**config.mk**
```make
export PLATFORM = asap7
export DESIGN_NAME = pipe_hazard_ctrl
export DESIGN_NICKNAME = d
export VERILOG_FILES = /design/src/rtl/hazard_pkg.sv /design/src/rtl/sat_counter.sv /design/src/rtl/pipe_hazard_ctrl.sv
export SDC_FILE = /design/constraint.sdc
export NUM_CORES = 1
export LEC_CHECK = 0
export BUFFER_PORTS_ARGS = -buffer_cell BUFx2_ASAP7_75t_R
export CORE_MARGIN = 1.5
export CORE_UTILIZATION = 32
export CORNER = WC
export CTS_BUF_LIST = BUFx4_ASAP7_75t_R BUFx8_ASAP7_75t_R
export DETAILED_ROUTE_END_ITERATION = 8
export SLEW_MARGIN = 20
export SYNTH_ARGS = -nofsm -noshare
export SYNTH_HDL_FRONTEND = slang
export SYNTH_SLANG_ARGS = --single-unit
```
**constraint.sdc**
```tcl
# times in ps, capacitances in fF
create_clock -name clk_i -period 1310 [get_ports clk_i]
set_input_delay 65.5 -clock clk_i [delete_from_list [all_inputs] [get_ports clk_i]]
set_output_delay 65.5 -clock clk_i [all_outputs]
set_load 2 [all_outputs]
```
**src/rtl/hazard_pkg.sv**
```systemverilog
// Shared types and helpers for the pipeline hazard controller.
// Holds the controller state encoding, the default datapath width and the load-use compare.
package hazard_pkg;

  localparam int XLEN_DEFAULT = 64;
  localparam int REG_W        = 5;

  typedef enum logic [1:0] {
    ST_RUN      = 2'd0,
    ST_MEM_WAIT = 2'd1,
    ST_FAULT    = 2'd2
  } state_t;

  // x0 is hardwired zero, so a load targeting it never creates a hazard.
  function automatic logic load_use(
    input logic             memread,
    input logic [REG_W-1:0] rd,
    input logic [REG_W-1:0] rs1,
    input logic [REG_W-1:0] rs2,
    input logic             use_rs1,
    input logic             use_rs2
  );
    return memread && (rd != '0) &&
           ((use_rs1 && (rs1 == rd)) || (use_rs2 && (rs2 == rd)));
  endfunction

endpackage

```
**src/rtl/sat_counter.sv**
```systemverilog
// Saturating up-counter: holds at all-ones instead of wrapping.
// Latency: count visible the cycle after inc; no backpressure, async active-low clear.
module sat_counter #(
  parameter int W = 16
) (
  input  logic         clk_i,
  input  logic         clr_n,
  input  logic         inc,
  output logic [W-1:0] cnt
);

  always_ff @(posedge clk_i or negedge clr_n) begin
    if (!clr_n) begin
      cnt <= '0;
    end else if (inc && (cnt != '1)) begin
      cnt <= cnt + W'(1);
    end
  end

endmodule

```
**src/rtl/pipe_hazard_ctrl.sv**
```systemverilog
// Pipeline hazard controller: load-use stalls, branch redirects and data-memory holds.
// Latency: redirect/stall outputs are combinational (0 cycles); a memory stall holds the whole pipe.
module pipe_hazard_ctrl
  import hazard_pkg::*;
#(
  parameter int XLEN    = XLEN_DEFAULT,
  parameter int CNT_W   = 16,
  parameter int TIMEOUT = 255
) (
  input  logic             clk_i,
  input  logic             reset_i,
  input  logic [4:0]       id_rs1,
  input  logic [4:0]       id_rs2,
  input  logic             id_use_rs1,
  input  logic             id_use_rs2,
  input  logic [4:0]       ex_rd,
  input  logic             ex_memread,
  input  logic             branchtaken,
  input  logic [XLEN-1:0]  BranchALUXpipe_out,
  input  logic             dmem_busy,
  output logic             FD_pipeready,
  output logic             pc_write,
  output logic             pc_sel,
  output logic [XLEN-1:0]  pc_target,
  output logic             fd_flush,
  output logic             dx_bubble,
  output logic             pipe_hold,
  output logic [CNT_W-1:0] stall_cnt,
  output logic [CNT_W-1:0] flush_cnt,
  output logic             err_timeout
);

  localparam int                WAIT_W    = (TIMEOUT < 2) ? 1 : $clog2(TIMEOUT + 1);
  localparam logic [WAIT_W-1:0] TIMEOUT_V = WAIT_W'(TIMEOUT);

  state_t            state;
  logic              pend;
  logic [XLEN-1:0]   tgt_q;
  logic [WAIT_W-1:0] wait_cnt;
  logic [WAIT_W-1:0] wait_nxt;
  logic              err_q;
  logic              lu;
  logic              stall_inc;
  logic              flush_inc;

  assign lu          = load_use(ex_memread, ex_rd, id_rs1, id_rs2, id_use_rs1, id_use_rs2);
  assign wait_nxt    = wait_cnt + WAIT_W'(1);
  assign err_timeout = err_q;

  always_comb begin
    FD_pipeready = 1'b1;
    pc_write     = 1'b1;
    pc_sel       = 1'b0;
    pc_target    = '0;
    fd_flush     = 1'b0;
    dx_bubble    = 1'b0;
    pipe_hold    = 1'b0;
    stall_inc    = 1'b0;
    flush_inc    = 1'b0;
    case (state)
      ST_RUN: begin
        if (dmem_busy) begin
          FD_pipeready = 1'b0;
          pc_write     = 1'b0;
          pipe_hold    = 1'b1;
          stall_inc    = 1'b1;
        end else if (branchtaken) begin
          pc_sel    = 1'b1;
          pc_target = BranchALUXpipe_out;
          fd_flush  = 1'b1;
          dx_bubble = 1'b1;
          flush_inc = 1'b1;
        end else if (lu) begin
          FD_pipeready = 1'b0;
          pc_write     = 1'b0;
          dx_bubble    = 1'b1;
          stall_inc    = 1'b1;
        end
      end
      ST_MEM_WAIT: begin
        // A branch seen while already waiting is a stale EX result and is ignored.
        if (dmem_busy) begin
          FD_pipeready = 1'b0;
          pc_write     = 1'b0;
          pipe_hold    = 1'b1;
          stall_inc    = 1'b1;
        end else if (pend) begin
          pc_sel    = 1'b1;
          pc_target = tgt_q;
          fd_flush  = 1'b1;
          dx_bubble = 1'b1;
          flush_inc = 1'b1;
        end else if (lu) begin
          FD_pipeready = 1'b0;
          pc_write     = 1'b0;
          dx_bubble    = 1'b1;
          stall_inc    = 1'b1;
        end
      end
      ST_FAULT: begin
        FD_pipeready = 1'b0;
        pc_write     = 1'b0;
        pipe_hold    = 1'b1;
        dx_bubble    = 1'b1;
      end
      default: ;
    endcase
  end

  always_ff @(posedge clk_i or negedge reset_i) begin
    if (!reset_i) begin
      state    <= ST_RUN;
      pend     <= 1'b0;
      tgt_q    <= '0;
      wait_cnt <= '0;
      err_q    <= 1'b0;
    end else begin
      case (state)
        ST_RUN: begin
          if (dmem_busy) begin
            wait_cnt <= '0;
            state    <= ST_MEM_WAIT;
            if (branchtaken) begin
              tgt_q <= BranchALUXpipe_out;
              pend  <= 1'b1;
            end
          end
        end
        ST_MEM_WAIT: begin
          if (dmem_busy) begin
            wait_cnt <= wait_nxt;
            if (wait_nxt == TIMEOUT_V) begin
              err_q <= 1'b1;
              state <= ST_FAULT;
            end
          end else begin
            pend  <= 1'b0;
            state <= ST_RUN;
          end
        end
        ST_FAULT: ;
        default: state <= ST_RUN;
      endcase
    end
  end

  sat_counter #(.W(CNT_W)) u_stall_cnt (
    .clk_i (clk_i),
    .clr_n (reset_i),
    .inc   (stall_inc),
    .cnt   (stall_cnt)
  );

  sat_counter #(.W(CNT_W)) u_flush_cnt (
    .clk_i (clk_i),
    .clr_n (reset_i),
    .inc   (flush_inc),
    .cnt   (flush_cnt)
  );

endmodule

```
**asap7_excerpts/config.mk**
```make
# From asap7/config.mk (excerpt)
# The design's config.mk overrides what is set with ?=.
export DONT_USE_CELLS          = *x1p*_ASAP7* *xp*_ASAP7*
export DONT_USE_CELLS          += SDF* ICG*
export IO_PLACER_H             ?= M4
export IO_PLACER_V             ?= M5
export MIN_ROUTING_LAYER       ?= M2
export MIN_CLK_ROUTING_LAYER   ?= M4
export MAX_ROUTING_LAYER       ?= M7
```
**asap7_excerpts/tech.lef**
```lef
# From asap7/lef/asap7_tech_1x_201209.lef (excerpt)
LAYER M2
  TYPE ROUTING ;
  DIRECTION HORIZONTAL ;
  WIDTH 0.018 ;
  PITCH 0.045 0.036 ;
END M2
LAYER M3
  TYPE ROUTING ;
  DIRECTION VERTICAL ;
  PITCH 0.036 ;
  WIDTH 0.018 ;
END M3
LAYER M4
  TYPE ROUTING ;
  DIRECTION HORIZONTAL ;
  PITCH 0.048 ;
  WIDTH 0.024 ;
END M4
LAYER M5
  TYPE ROUTING ;
  DIRECTION VERTICAL ;
  PITCH 0.048 ;
  WIDTH 0.024 ;
END M5
LAYER M6
  TYPE ROUTING ;
  DIRECTION HORIZONTAL ;
  PITCH 0.064 ;
  WIDTH 0.032 ;
END M6
LAYER M7
  TYPE ROUTING ;
  DIRECTION VERTICAL ;
  PITCH 0.064 ;
  WIDTH 0.032 ;
  TYPE ROUTING ;
  DIRECTION VERTICAL ;
END M7
# From asap7/lef/asap7sc7p5t_28_R_1x_220121a.lef (excerpt)
SITE asap7sc7p5t
  CLASS CORE ;
  SIZE 0.054 BY 0.270 ;
END asap7sc7p5t
```
**asap7_excerpts/setRC.tcl**
```tcl
# From asap7/setRC.tcl (excerpt)
# kohm/um and fF/um, for estimates until the routed wires are extracted.
set_layer_rc -layer M2 -resistance 4.62311E-02 -capacitance 1.84542E-01
set_layer_rc -layer M3 -resistance 3.63251E-02 -capacitance 1.53955E-01
set_layer_rc -layer M4 -resistance 2.03083E-02 -capacitance 1.89434E-01
set_layer_rc -layer M5 -resistance 1.93005E-02 -capacitance 1.71593E-01
set_layer_rc -layer M6 -resistance 1.18619E-02 -capacitance 1.76146E-01
set_layer_rc -layer M7 -resistance 1.25311E-02 -capacitance 1.47030E-01
set_wire_rc -signal -resistance 3.23151E-02 -capacitance 1.73323E-01
set_wire_rc -clock -resistance 5.13971E-02 -capacitance 1.44549E-01
```
**asap7_excerpts/cells.lib**
```liberty
/* Parts of the Liberty data used for synthesis and timing (excerpt, values as in the source).
   Cells: for some kinds of gate, the type with the most instances after synthesis of run 1. Some
   cells of the worst setup path after synthesis of run 1 are included. Some of that path's arcs
   have their delay table, with only the index points near the path's slews and loads. The other
   tables are samples, cut to their first index points. All files have the units and conditions of
   the first. Everything else is left out. */
/* asap7/lib/NLDM/asap7sc7p5t_AO_RVT_SS_nldm_211120.lib.gz */
library (asap7sc7p5t_AO_RVT_SS_nldm_211120) {
  delay_model : table_lookup;
  capacitive_load_unit (1,ff);
  leakage_power_unit : "1pW";
  time_unit : "1ps";
  voltage_unit : "1V";
  nom_temperature : 100;
  nom_voltage : 0.63;
  operating_conditions (PVT_0P63V_100C) {
    process : 1;
    temperature : 100;
    voltage : 0.63;
  }
  cell (AO21x1_ASAP7_75t_R) {
    area : 0.08748;
    leakage_power () {
      value : 1595.57;
    }
    pin (Y) {
      direction : output;
      function : "(A1 * A2) + (B)";
    }
    pin (A1) {
      direction : input;
      capacitance : 0.514506;
      rise_capacitance : 0.514506;
      fall_capacitance : 0.50706;
    }
    pin (A2) {
      direction : input;
      capacitance : 0.528252;
      rise_capacitance : 0.528014;
      fall_capacitance : 0.528252;
    }
    pin (B) {
      direction : input;
      capacitance : 0.529141;
      rise_capacitance : 0.525341;
      fall_capacitance : 0.529141;
    }
  }
}
/* asap7/lib/NLDM/asap7sc7p5t_INVBUF_RVT_SS_nldm_220122.lib.gz */
library (asap7sc7p5t_INVBUF_RVT_SS_nldm_211120) {
  cell (BUFx2_ASAP7_75t_R) {
    area : 0.0729;
    leakage_power () {
      value : 1885.9;
    }
    pin (Y) {
      direction : output;
      function : "A";
    }
    pin (A) {
      direction : input;
      capacitance : 0.5065;
      rise_capacitance : 0.5065;
      fall_capacitance : 0.506375;
    }
  }
  cell (INVx1_ASAP7_75t_R) {
    area : 0.04374;
    leakage_power () {
      value : 707.158;
    }
    pin (Y) {
      direction : output;
      function : "!A";
    }
    pin (A) {
      direction : input;
      capacitance : 0.578766;
      rise_capacitance : 0.578766;
      fall_capacitance : 0.578112;
    }
  }
}
/* asap7/lib/NLDM/asap7sc7p5t_SEQ_RVT_SS_nldm_220123.lib */
library (asap7sc7p5t_SEQ_RVT_SS_nldm_220123) {
  lu_table_template (delay_template_7x7) {
    variable_1 : input_net_transition;
    variable_2 : total_output_net_capacitance;
  }
  power_lut_template (passive_power_template_7x1) {
    variable_1 : input_transition_time;
  }
  cell (DFFASRHQNx1_ASAP7_75t_R) {
    area : 0.37908;
    leakage_power () {
      value : 4004.39;
    }
    pin (QN) {
      direction : output;
      function : "IQN";
      timing () {
        related_pin : "CLK";
        timing_sense : non_unate;
        timing_type : rising_edge;
        cell_fall (delay_template_7x7) {
          index_1 ("5, 10");
          index_2 ("2.88, 5.76");
          values ( \
            "103.894, 124.444", \
            "105.75, 126.286" \
          );
        }
      }
    }
    pin (CLK) {
      direction : input;
      capacitance : 0.433982;
      rise_capacitance : 0.433982;
      fall_capacitance : 0.433396;
      internal_power () {
        when : "(!D * !RESETN * !SETN * !QN)";
        rise_power (passive_power_template_7x1) {
          index_1 ("5, 10, 20");
          values ( \
            "0.212268, 0.210696, 0.208206" \
          );
        }
      }
    }
    pin (D) {
      direction : input;
      capacitance : 0.527811;
      rise_capacitance : 0.527811;
      fall_capacitance : 0.521693;
    }
    pin (RESETN) {
      direction : input;
      capacitance : 0.704025;
      rise_capacitance : 0.704025;
      fall_capacitance : 0.701066;
    }
    pin (SETN) {
      direction : input;
      capacitance : 1.02641;
      rise_capacitance : 1.02641;
      fall_capacitance : 1.0259;
    }
    ff (IQN,IQNN) {
      clear : "!SETN";
      clocked_on : "CLK";
      next_state : "!D";
      preset : "!RESETN";
    }
  }
}
/* asap7/lib/NLDM/asap7sc7p5t_SIMPLE_RVT_SS_nldm_211120.lib.gz */
library (asap7sc7p5t_SIMPLE_RVT_SS_nldm_211120) {
  lu_table_template (delay_template_7x7_x1) {
    variable_1 : input_net_transition;
    variable_2 : total_output_net_capacitance;
  }
  cell (AND4x2_ASAP7_75t_R) {
    area : 0.11664;
    pin (Y) {
      direction : output;
      function : "(A * B * C * D)";
      timing () {
        related_pin : "C";
        timing_sense : positive_unate;
        timing_type : combinational;
        cell_fall (delay_template_7x7_x1) {
          index_1 ("10, 20");
          index_2 ("1.44, 2.88");
          values ( \
            "28.068, 32.5531", \
            "31.6477, 36.1303" \
          );
        }
      }
    }
    pin (A) {
      direction : input;
      capacitance : 0.551918;
      rise_capacitance : 0.551509;
      fall_capacitance : 0.551918;
    }
    pin (B) {
      direction : input;
      capacitance : 0.510145;
      rise_capacitance : 0.510145;
      fall_capacitance : 0.500609;
    }
    pin (C) {
      direction : input;
      capacitance : 0.506516;
      rise_capacitance : 0.506516;
      fall_capacitance : 0.496073;
    }
    pin (D) {
      direction : input;
      capacitance : 0.524189;
      rise_capacitance : 0.524189;
      fall_capacitance : 0.512559;
    }
  }
  cell (NAND2x1_ASAP7_75t_R) {
    area : 0.08748;
    pin (Y) {
      direction : output;
      function : "(!A) + (!B)";
      timing () {
        related_pin : "B";
        timing_sense : negative_unate;
        timing_type : combinational;
        cell_rise (delay_template_7x7_x1) {
          index_1 ("5, 10, 20, 40");
          index_2 ("0.72, 1.44");
          values ( \
            "12.3744, 17.2705", \
            "13.9611, 18.9133", \
            "17.548, 22.3197", \
            "23.1055, 29.3877" \
          );
        }
      }
    }
    pin (A) {
      direction : input;
      capacitance : 0.924899;
      rise_capacitance : 0.924899;
      fall_capacitance : 0.89242;
    }
    pin (B) {
      direction : input;
      capacitance : 0.924444;
      rise_capacitance : 0.924352;
      fall_capacitance : 0.924444;
    }
  }
  cell (NOR2x1_ASAP7_75t_R) {
    area : 0.08748;
    leakage_power () {
      value : 1352.53;
    }
    pin (Y) {
      direction : output;
      function : "(!A * !B)";
    }
    pin (A) {
      direction : input;
      capacitance : 0.940205;
      rise_capacitance : 0.913092;
      fall_capacitance : 0.940205;
    }
    pin (B) {
      direction : input;
      capacitance : 0.955654;
      rise_capacitance : 0.955654;
      fall_capacitance : 0.953931;
    }
  }
  cell (OR5x1_ASAP7_75t_R) {
    area : 0.11664;
    pin (Y) {
      direction : output;
      function : "(A) + (B) + (C) + (D) + (E)";
      timing () {
        related_pin : "E";
        timing_sense : positive_unate;
        timing_type : combinational;
        cell_fall (delay_template_7x7_x1) {
          index_1 ("20, 40");
          index_2 ("1.44, 2.88, 5.76");
          values ( \
            "80.7947, 91.9709, 110.042", \
            "83.8743, 95.0801, 113.129" \
          );
        }
      }
    }
    pin (A) {
      direction : input;
      capacitance : 0.483058;
      rise_capacitance : 0.483058;
      fall_capacitance : 0.480976;
    }
    pin (B) {
      direction : input;
      capacitance : 0.434739;
      rise_capacitance : 0.428503;
      fall_capacitance : 0.434739;
    }
    pin (C) {
      direction : input;
      capacitance : 0.433194;
      rise_capacitance : 0.425076;
      fall_capacitance : 0.433194;
    }
    pin (D) {
      direction : input;
      capacitance : 0.434474;
      rise_capacitance : 0.424912;
      fall_capacitance : 0.434474;
    }
    pin (E) {
      direction : input;
      capacitance : 0.47167;
      rise_capacitance : 0.461119;
      fall_capacitance : 0.47167;
    }
  }
}
```
; Cells and area after synthesis of run 1, for the excerpt's cell types
[synth_cells_by_type]
columns = cell_type, n, total_area_um2
row1 = INVx1, 110, 4.811
row2 = DFFASRHQNx1, 108, 40.941
row3 = AO21x1, 77, 6.736
row4 = NOR2x1, 75, 6.561
row5 = BUFx2, 36, 2.624
row6 = NAND2x1, 8, 0.700
row7 = OR5x1, 5, 0.583
row8 = AND4x2, 1, 0.117
row9 = other types (20), 191, 23.007
row10 = total, 611, 86.080

; Slew, load and delay along the worst setup path after synthesis of run 1
; No wires, ideal clock.
[synth_launch]
path_kind = register to register
launch_clock_arrival_ps = 0.0
[synth_path_arcs]
columns = cell_type, arc, edges, input_transition_ps, output_load_fF, cell_delay_ps
row1 = DFFASRHQNx1, CLK->QN, rise->fall, 0.0, 2.92, 102.3
row2 = OR5x1, C->Y, fall->fall, 60.5, 1.56, 84.9
row3 = OR5x1, E->Y, fall->fall, 35.8, 2.39, 90.6
row4 = OR5x1, D->Y, fall->fall, 44.2, 2.13, 88.9
row5 = BUFx6f, A->Y, fall->fall, 41.4, 5.45, 39.1
row6 = AND4x2, C->Y, fall->fall, 17.2, 0.92, 29.0
row7 = NAND2x1, B->Y, fall->rise, 11.9, 0.53, 13.4
row8 = OA21x2, B->Y, rise->rise, 19.0, 0.53, 31.3
[synth_path_end]
arrival_time_ps = 479.6
t_required_ps = 1275.7
slack_ps = 796.2

==> impl_metrics.csv, run 1 <==
group,metric,value,unit
status,status,"complete, no violations",
die,num_rows,60,
logic_synthesis,syn_avg_cell_area,0.141,sq um
power_and_ir_drop,switchingPower,0.0329,mW
logic_synthesis,yosys_register_bits,108,
global_routing,overflow,0,
logic_synthesis,synth_cell_type_count,28,
clocking,cts_made_buffers,9,
power_and_ir_drop,clkPwrFrac,35.9,%
setup_path,cp.arrival,645,ps
clocking,postCtsSetupBuffers,0,
setup_path,cp_max_fo,48,
timing,fmax,1.41,GHz
global_routing,use_m4,2.61,%
timing,slew_viol_final,0,
global_routing,grt_pass1_wl,3030,um
timing,hold_violations,0,
logic_synthesis,synth.yosys.seq_area_share,47.6,%
power_and_ir_drop,ir_drop,0.000401,V
worst_hold_path,min_delay_path_depth,3,
timing,min_period_over_period,54.3,%
global_routing,use_m2,14.2,%
power_and_ir_drop,p_comb_share,11.1,%
timing,finClkSkew,8.15,ps
drt,drc,0,
clocking,ctsHtreeMaxLevel,3,
global_routing,top_usage_layer,"M2",
power_and_ir_drop,internal_power,0.0801,mW
power_and_ir_drop,seqPwrFrac,53.0,%
logic_synthesis,postSynthCellCount,611,
run,cap_violations,0,
setup_path,crit_type,"reg -> out",
timing,fin_tns_setup,0,ps
final_layout,nNetsFinal,1039,
setup_path,crit_required,1245,ps
setup_path,cp-start-kind,"register",
clocking,ctsRootBufferMaster,"BUFx4",
drt,firstDrtPassIters,3,
power_and_ir_drop,leakage,1310,nW
clocking,clkLatencyLatePin,100,ps
die,die_w,19.4,um
final_layout,stdcell_area,113,sq um
timing,setup_viol_count_final,0,
power_and_ir_drop,p_per_area,1010,mW/mm^2
logic_synthesis,syn-cell-area,86.1,sq um
clocking,clkTransAtPathRegs,51,ps
global_routing,use_m3,10.8,%
setup_path,r2r_cells,6,
drt,drtIter0Drc,120,
timing,rsz0062_at_grt,"no",
placement,dp_hpwl,1410,um
final_layout,diodes,0,
placement,place.gp.congestion,0.515,
global_routing,grt_max_degree,105,
die,die_h,19.4,um
timing,finalCriticalPeriod,711,ps
drt,wl_per_cell,1.80,um
clocking,clkSinkCount,108,
drt,antenna_left,0,
global_routing,grt_use_total,6.04,%
setup_path,cp-end-kind,"primary output",
power_and_ir_drop,swShare,28.8,%
clocking,clockBufferDepth,2,
die,io-pin-count,189,
placement,place_area,105,sq um
final_layout,syn2layout_area_growth,31.3,%
logic_synthesis,yosys_warnings,1,
die,die_area,376,sq um
drt,num_vias,6546,
die,initial_core_util,32.5,%
global_routing,first_global_vias,5869,
drt,wirelength,1940,um
placement,port_buffers,188,
worst_hold_path,hold_class,"in -> reg",
final_layout,layout_common_cells,"BUFx2, INVx1, DFFASRHQNx1, TIEHIx1, AO21x1",
timing,relSlewSlack,16.7,%
timing,worst_pin_slew,266,ps
final_layout,drive_above_1_share,34.6,%
drt,viasPerCell,6.07,
die,core-area,265,sq um
final_layout,layout_commonest_cell,"BUFx2",
clocking,cts_tree,"done",
timing repair:
action | in CTS | in global routing
gates resized for setup | 0 | 0
hold endpoints to repair | 95 | 0
hold buffers | 67 | 0
through the flow:
step	hold WS [ps]	total power, mW	util [%]	std cells	setup WS [ps]
after floorplan	37.3	0.0665	-	718	796
after global placement	82.4	0.0727	39.8	993	721
after detailed placement	83.1	0.0726	39.8	993	717
after CTS	9.05	0.116	42.3	1076	596
after global routing	5.15	0.119	42.6	1078	565
final	13.9	0.114	42.6	1078	599
flip-flops by register name, indices dropped and copies added (netlist names):
register         count
err_timeout          1
u_flush_cnt.cnt     16
wait_cnt             8
tgt_q               64
state                2
u_stall_cnt.cnt     16
pend                 1
worst max-delay path, cell delays in order (launching register included):
cell and delay [ps]:
DFFASRHQNx1 144, NOR2x1 41, AND3x1 98, BUFx2 131, AO22x1 74, BUFx2 35
synthesized netlist by cell type (all sizes together):
library cell | number | area, sq um
DFFASRHQN | 108 | 40.9
NAND2 | 8 | 0.700
INV | 111 | 4.87
AO21 | 77 | 6.74
NOR2 | 75 | 6.56
OR5 | 5 | 0.583
OA211 | 1 | 0.117
AND3 | 11 | 0.962
OR4 | 7 | 0.714
NOR3 | 1 | 0.160
AND4 | 12 | 1.24
AO32 | 1 | 0.117
OR3 | 14 | 1.22
TIEHI | 1 | 0.0437
OAI21 | 12 | 1.40
XNOR2 | 28 | 4.59
OA21 | 10 | 1.02
AOI21 | 7 | 0.816
AND2 | 10 | 0.933
BUF | 38 | 3.03
AO22 | 65 | 8.53
OR2 | 9 | 0.787
final timing paths:
check                                       start                 end  slack, ps
max                                      state[0]       pc_target[56]        599
min                        BranchALUXpipe_out[21]           tgt_q[21]         14
max reg2reg                              state[1]           tgt_q[44]        697
min reg2reg                           err_timeout         err_timeout         82
max in group asynchronous                 reset_i  u_flush_cnt.cnt[0]       1106
min in group asynchronous                 reset_i           tgt_q[62]         21
cell type report:
class | count | area (sq um)
well taps | 120 | 3.50
clock buffers | 10 | 1.09
fillers | 1386 | 152
clock inverters | 6 | 0.773
inverters | 111 | 4.87
tie cells | 108 | 4.72
flip-flops and latches | 108 | 40.9
multi-input cells | 353 | 37.2
repair buffers | 262 | 19.9
power by group through the flow:
stage	Combinational [mW]	Sequential (mW)	Clock (mW)
floorplan	0.00377	0.0628	0
global placement	0.00990	0.0628	0
detailed placement	0.00987	0.0628	0
CTS	0.0127	0.0607	0.0428
global route	0.0134	0.0607	0.0451
finish	0.0127	0.0607	0.0410
cell families after synthesis:
| kind of cell | share of synthesized area [%] |
|---|---|
| compound gates | 21.8 |
| simple gates | 16.1 |
| buf+inv | 9.18 |
| flops | 47.6 |
| xor+xnor | 5.34 |
| other cells | 0.0508 |
per-layer routing:
metal | vias up | wire (um)
M1 | 2569 | -
M2 | 3560 | 824
M3 | 316 | 844
M4 | 101 | 178
M5 | 0 | 98
M6 | 0 | 0
M7 | - | 0
Power figures use the tool's default switching activity.
==> run 2: changes to the inputs <==
--- a/config.mk
+++ b/config.mk
@@ -5,6 +5,7 @@
 export SDC_FILE = /design/constraint.sdc
 export NUM_CORES = 1
 export LEC_CHECK = 0
+export ABC_AREA = 1
 export BUFFER_PORTS_ARGS = -buffer_cell BUFx2_ASAP7_75t_R
 export CORE_MARGIN = 1.5
 export CORE_UTILIZATION = 32
==> constraint.sdc (replaced) <==
# times in ps, capacitances in fF
create_clock -name clk_i -period 680 [get_ports clk_i]
set_input_delay 34 -clock clk_i [delete_from_list [all_inputs] [get_ports clk_i]]
set_output_delay 34 -clock clk_i [all_outputs]
set_load 2 [all_outputs]
==> run 2 against run 1 <==
Effect of this change: worst setup slack got worse by 560 ps; global-route usage up 0.42 points; sequential share of layout area is 3.7 points lower; power grew 96%; first-iteration DRC count is 68% higher; count of clock-buffer cells in the layout did not move.
==> impl_metrics.csv, run 2 <==
group,metric,value,unit
status,status,"complete, no violations",
logic_synthesis,synthArstFlopShare,100,%
drt,wl_m2,898,um
timing,relSlewSlack,34.9,%
final_layout,regMostFlops,"tgt_q",
final_layout,layout_commonest_cell,"BUFx2",
clocking,clkTransAtPathRegs,52,ps
setup_path,reg2reg_setup_slack,116,ps
die,num_rows,64,
timing,finalCriticalPeriod,640,ps
final_layout,ff_latch_area,40.9,sq um
final_layout,diodes,0,
drt,drc,0,
logic_synthesis,synth_fa_ha_area_share,0,%
final_layout,largest_reg_flops,64,
drt,antenna_left,0,
global_routing,first_global_vias,7176,
die,die_area,425,sq um
logic_synthesis,synth.yosys.seq_area_share,41.3,%
power_and_ir_drop,p_per_area,1780,mW/mm^2
die,initial_core_util,32.7,%
drt,viasPerCell,6.34,
timing,slew_viol_final,0,
logic_synthesis,synth_cell_type_count,31,
clocking,cts_tree,"done",
global_routing,grt_use_total,6.45,%
timing,rsz0062_at_grt,"no",
die,core-area,303,sq um
drt,wl_per_cell,1.86,um
logic_synthesis,syn-cell-area,99.2,sq um
global_routing,grt_pass1_wl,3650,um
power_and_ir_drop,ir_drop,0.000663,V
clocking,ctsHtreeMaxLevel,3,
final_layout,nNetsFinal,1184,
power_and_ir_drop,swShare,29.4,%
logic_synthesis,synth_comb_area_leader,"simple AND/OR/NAND/NOR gates",
logic_synthesis,synth.largest_area_cell,"DFFASRHQNx1",
logic_synthesis,synth_xor_area_share,4.53,%
logic_synthesis,synth_ff_type,"DFFASRHQNx1",
setup_path,cp-end-kind,"primary output",
logic_synthesis,yosysMostFrequentCell,"INVx1",
drt,firstDrtPassIters,4,
logic_synthesis,synth-compound-area-share,19.1,%
drt,drtIter0Drc,202,
setup_path,reg2reg_to,"u_stall_cnt.cnt[6]",
logic_synthesis,yosys_warnings,1,
setup_path,crit_required,646,ps
final_layout,syn2layout_area_growth,26.7,%
drt,wl_m3,1090,um
die,io-pin-count,189,
timing,min_period_over_period,94.1,%
final_layout,nFillCells,1501,
power_and_ir_drop,clkPwrFrac,35.5,%
drt,m4_wirelength,200,um
timing,fin_tns_setup,0,ps
setup_path,crit_path_max_incr_delay,134,ps
power_and_ir_drop,leakage,1450,nW
die,die_h,20.6,um
setup_path,worstPathCellList,"INVx1, NOR2x1, AND2x2, BUFx3, AO32x1, BUFx2",
clocking,clkSinkCount,108,
placement,dp_hpwl,1620,um
final_layout,drive_above_1_share,37.6,%
setup_path,cp-start-kind,"register",
drt,wirelength,2290,um
final_layout,layout_common_cells,"BUFx2, INVx1, DFFASRHQNx1, TIEHIx1, NOR2x1",
timing,worst_pin_slew,208,ps
timing,fmax,1.56,GHz
setup_path,r2r_cells,10,
clocking,postCtsSetupBuffers,0,
logic_synthesis,yosys_register_bits,108,
timing,hold_violations,0,
power_and_ir_drop,internal_power,0.157,mW
final_layout,reg.largest.list,"tgt_q (64), u_flush_cnt.cnt (16), u_stall_cnt.cnt (16)",
logic_synthesis,syn_avg_cell_area,0.131,sq um
die,die_w,20.6,um
setup_path,r2r-start,"u_stall_cnt.cnt[0]",
run,cap_violations,0,
final_layout,multi_input_area,44.2,sq um
setup_path,cp_max_fo,64,
timing,setup_viol_count_final,0,
clocking,clockBufferDepth,2,
clocking,cts_made_buffers,9,
placement,port_buffers,188,
worst_hold_path,hold_class,"in -> async",
clocking,ctsRootBufferMaster,"BUFx4",
global_routing,overflow,0,
setup_path,slowest_stage,"DFFASRHQNx1",
setup_path,crit_type,"reg -> out",
logic_synthesis,synth-simple-area-share,20.9,%
final_layout,final_core_util,41.5,%
global_routing,grt_max_degree,67,
logic_synthesis,synth_common_cells,"INVx1, DFFASRHQNx1, BUFx2",
power_and_ir_drop,switchingPower,0.0658,mW
logic_synthesis,yosys-top-cells-area,"DFFASRHQNx1, NOR2x1, AO32x1",
power_and_ir_drop,seqPwrFrac,51.5,%
clocking,hold_buffers,132,
logic_synthesis,yosysTopAreaCellShare,41.3,%
timing,finClkSkew,10.0,ps
drt,num_vias,7810,
power_and_ir_drop,p_comb_share,13.1,%
placement,place.gp.congestion,0.531,
setup_path,cp.arrival,606,ps
clocking,clkLatencyLatePin,101,ps
logic_synthesis,postSynthCellCount,756,
-- run 2: metal layers --
layer	vias up	GRT usage (%)	part of all wire [%]
M5	0	2.02	4.7
M7	-	0	0
M6	0	0	0
M1	2971	-	-
M4	110	1.93	8.7
M2	4243	14.9	39
M3	486	12.6	47
-- run 2: kinds of logic (layout without fill, tap and decap cells) --
kind of cell,Yosys count,count (layout)
AOI/OAI and AO/OA,180,180
xor gates and xnor gates,28,28
buffers and inverters,238,478
DFF,108,108
other,1,108
and+or+nand+nor,201,201
-- run 2: worst max-delay path by stage --
stage | to | depth (start not counted) | slack (ps) | startpoint
final | pc_target[29] | 6 | 40 | state[0]
after global routing | pc_target[1] | 6 | 9 | state[0]
after CTS | pc_target[30] | 6 | 37 | state[0]
after global placement | u_stall_cnt.cnt[5] | 10 | 126 | u_stall_cnt.cnt[0]
after detailed placement | u_stall_cnt.cnt[5] | 10 | 113 | u_stall_cnt.cnt[0]
after floorplan | u_stall_cnt.cnt[9] | 10 | 178 | u_stall_cnt.cnt[0]
-- run 2: through the flow --
stage / instance area, sq um / power [mW] / std cells / hold slack [ps] / setup WS [ps]
detailed placement: 114 / 0.138 / 1082 / 72.1 / 113
CTS: 126 / 0.226 / 1230 / 2.67 / 37.2
global placement: 114 / 0.138 / 1082 / 71.4 / 126
finish: 126 / 0.224 / 1231 / 6.57 / 40.1
global route: 126 / 0.232 / 1231 / 0.891 / 8.99
floorplan: 104 / 0.126 / 863 / 5.75 / 178
-- run 2: cell type report --
cell class,count,share of cell area [%]
Tap cell,128,2.97
Clock buffer,10,0.870
Inverter,127,4.50
Timing Repair Buffer,335,19.7
Clock inverter,6,0.464
Sequential cell,108,32.6
Multi-Input combinational cell,409,35.1
Tie cell,108,3.76
-- run 2: power groups by stage --
| stage | clock network [mW] | registers, mW | logic, mW |
|---|---|---|---|
| after detailed placement | 0 | 0.119 | 0.0187 |
| after floorplan | 0 | 0.119 | 0.00717 |
| after global placement | 0 | 0.119 | 0.0187 |
| final | 0.0795 | 0.115 | 0.0292 |
| after CTS | 0.0822 | 0.115 | 0.0290 |
| after global routing | 0.0861 | 0.115 | 0.0310 |
-- run 2: worst max-delay path, delay by kind of cell, from the launching register on --
family | cells | cell delay (ps)
buffers and inverters | 3 | 199
DFF | 1 | 134
AOI/OAI and AO/OA | 1 | 86
and+or+nand+nor | 2 | 80
==> run 3: changes to the inputs <==
--- a/config.mk
+++ b/config.mk
@@ -6,12 +6,13 @@
 export NUM_CORES = 1
 export LEC_CHECK = 0
 export ABC_AREA = 1
-export BUFFER_PORTS_ARGS = -buffer_cell BUFx2_ASAP7_75t_R
+export BUFFER_PORTS_ARGS = -buffer_cell BUFx4_ASAP7_75t_R
 export CORE_MARGIN = 1.5
 export CORE_UTILIZATION = 32
 export CORNER = WC
 export CTS_BUF_LIST = BUFx4_ASAP7_75t_R BUFx8_ASAP7_75t_R
 export DETAILED_ROUTE_END_ITERATION = 8
+export PLACE_DENSITY_LB_ADDON = 0.2
 export SLEW_MARGIN = 20
 export SYNTH_ARGS = -nofsm -noshare
 export SYNTH_HDL_FRONTEND = slang
==> run 3 against run 2 <==
Effect of this change: clock power decreased by 2%; combinational power is 13% higher; core utilization increased by 1.7 points; clock skew grew 0.21 ps; sequential share of layout area down 1.3 points; critical path depth unchanged; largest power group unchanged.
==> impl_metrics.csv, run 3 (synthesis results as in run 2) <==
group,metric,value,unit
status,status,"complete, no violations",
clocking,clkSinkCount,108,
timing,fin_tns_setup,0,ps
timing,min_period_over_period,90.9,%
power_and_ir_drop,p_per_area,1730,mW/mm^2
final_layout,drive_above_1_share,37.5,%
final_layout,multi_input_area,44.2,sq um
final_layout,layout_common_cells,"BUFx4, BUFx2, INVx1",
global_routing,grt_use_total,6.65,%
setup_path,cp-start-kind,"register",
final_layout,nFillCells,1576,
die,io-pin-count,189,
die,die_h,20.6,um
drt,antenna_left,0,
drt,viasPerCell,6.26,
timing,rsz0062_at_grt,"no",
timing,setup_viol_count_final,0,
drt,wl_per_cell,1.91,um
final_layout,ff_latch_area,40.9,sq um
worst_hold_path,hold_class,"in -> async",
drt,num_vias,7683,
drt,drc,0,
drt,firstDrtPassIters,3,
clocking,postCtsSetupBuffers,0,
power_and_ir_drop,finalPower,0.227,mW
clocking,cts_tree,"done",
setup_path,crit_required,646,ps
setup_path,cp-end-kind,"primary output",
run,cap_violations,0,
global_routing,first_global_vias,6889,
setup_path,cp.arrival,584,ps
final_layout,syn2layout_area_growth,32.0,%
global_routing,grt_max_degree,67,
timing,hold_violations,0,
drt,drtIter0Drc,123,
clocking,clkLatencyLatePin,102,ps
placement,dp_hpwl,1610,um
power_and_ir_drop,leakage,1680,nW
drt,wirelength,2350,um
clocking,clockBufferDepth,2,
final_layout,diodes,0,
timing,finClkSkew,10.2,ps
setup_path,crit_type,"reg -> out",
setup_path,cp_max_fo,64,
clocking,ctsRootBufferMaster,"BUFx4",
final_layout,regMostFlops,"tgt_q",
die,core-area,303,sq um
final_layout,nNetsFinal,1180,
die,num_rows,64,
die,die_area,425,sq um
timing,fmax,1.62,GHz
timing,finalCriticalPeriod,618,ps
placement,port_buffers,188,
clocking,ctsHtreeMaxLevel,3,
placement,place.gp.congestion,0.524,
timing,relSlewSlack,24.3,%
die,die_w,20.6,um
clocking,clkTransAtPathRegs,49,ps
clocking,cts_made_buffers,9,
die,initial_core_util,32.7,%
final_layout,largest_reg_flops,64,
global_routing,grt_pass1_wl,3690,um
timing,slew_viol_final,0,
global_routing,overflow,0,
timing,worst_pin_slew,242,ps
final_layout,layout_commonest_cell,"BUFx4",
power_and_ir_drop,ir_drop,0.000451,V
final_layout,reg.largest.list,"tgt_q (64), u_flush_cnt.cnt (16), u_stall_cnt.cnt (16)",
[run 3: what timing repair did]
item | in CTS | in global routing
hold endpoints to repair | 116 | 2
hold buffers | 131 | 1
setup endpoints to repair | 0 | 8
[run 3: worst paths after layout]
kind / from / to / slack [ps] / cells after the start
worst max-delay path: state[0] / pc_target[33] / 62 / 6
worst min-delay path: reset_i / tgt_q[63] / 8 / 4
worst max register to register: u_flush_cnt.cnt[1] / u_flush_cnt.cnt[8] / 98 / 9
worst min register to register: u_stall_cnt.cnt[15] / u_stall_cnt.cnt[15] / 80 / 1
max in group asynchronous: reset_i / tgt_q[25] / 601 / 4
min in group clk_i: BranchALUXpipe_out[28] / tgt_q[28] / 18 / 4
[run 3: metrics by stage]
step                      worst slack, ps  util (%)  instances  hold WS, ps  cell area [sq um]
final                                61.7      43.2       1227         8.48                131
after global routing                 28.7      43.2       1227         7.48                131
after CTS                            19.1      43.2       1226        0.518                131
after detailed placement              101      39.4       1079         81.4                119
after global placement                115      39.4       1079         80.5                119
after floorplan                       178         -        863         5.75                104
[run 3: worst max-delay path, stage by stage (launching register included)]
cell         delay [ps]
DFFASRHQNx1         136
INVx2                54
NOR2x1               33
AND2x2               37
BUFx3                87
AO32x1               81
BUFx4                45
[run 3: area by class of cell]
type	instances	area share, %
clock buffer	10	0.779
clock inverter	6	0.601
inverter	127	4.33
multi-input combinational	409	33.7
sequential	108	31.3
tap	128	2.85
tie	108	3.61
timing repair buffer	331	22.9
[run 3: per-layer routing]
layer / up-vias / global-route usage, % / wire length [um]
M4: 118 / 2.50 / 222
M5: 0 / 2.12 / 107
M6: 0 / 0 / 0
M3: 429 / 12.2 / 1060
M2: 4173 / 15.9 / 959
M7: - / 0 / 0
M1: 2963 / - / -
[run 3: power breakdown]
group	total (mW)	internal, mW	switching (mW)	leakage [nW]
clock	0.0783	0.0253	0.0530	26.2
combinational	0.0330	0.0184	0.0132	1350
sequential	0.115	0.115	0	303
total	0.227	0.159	0.0662	1680
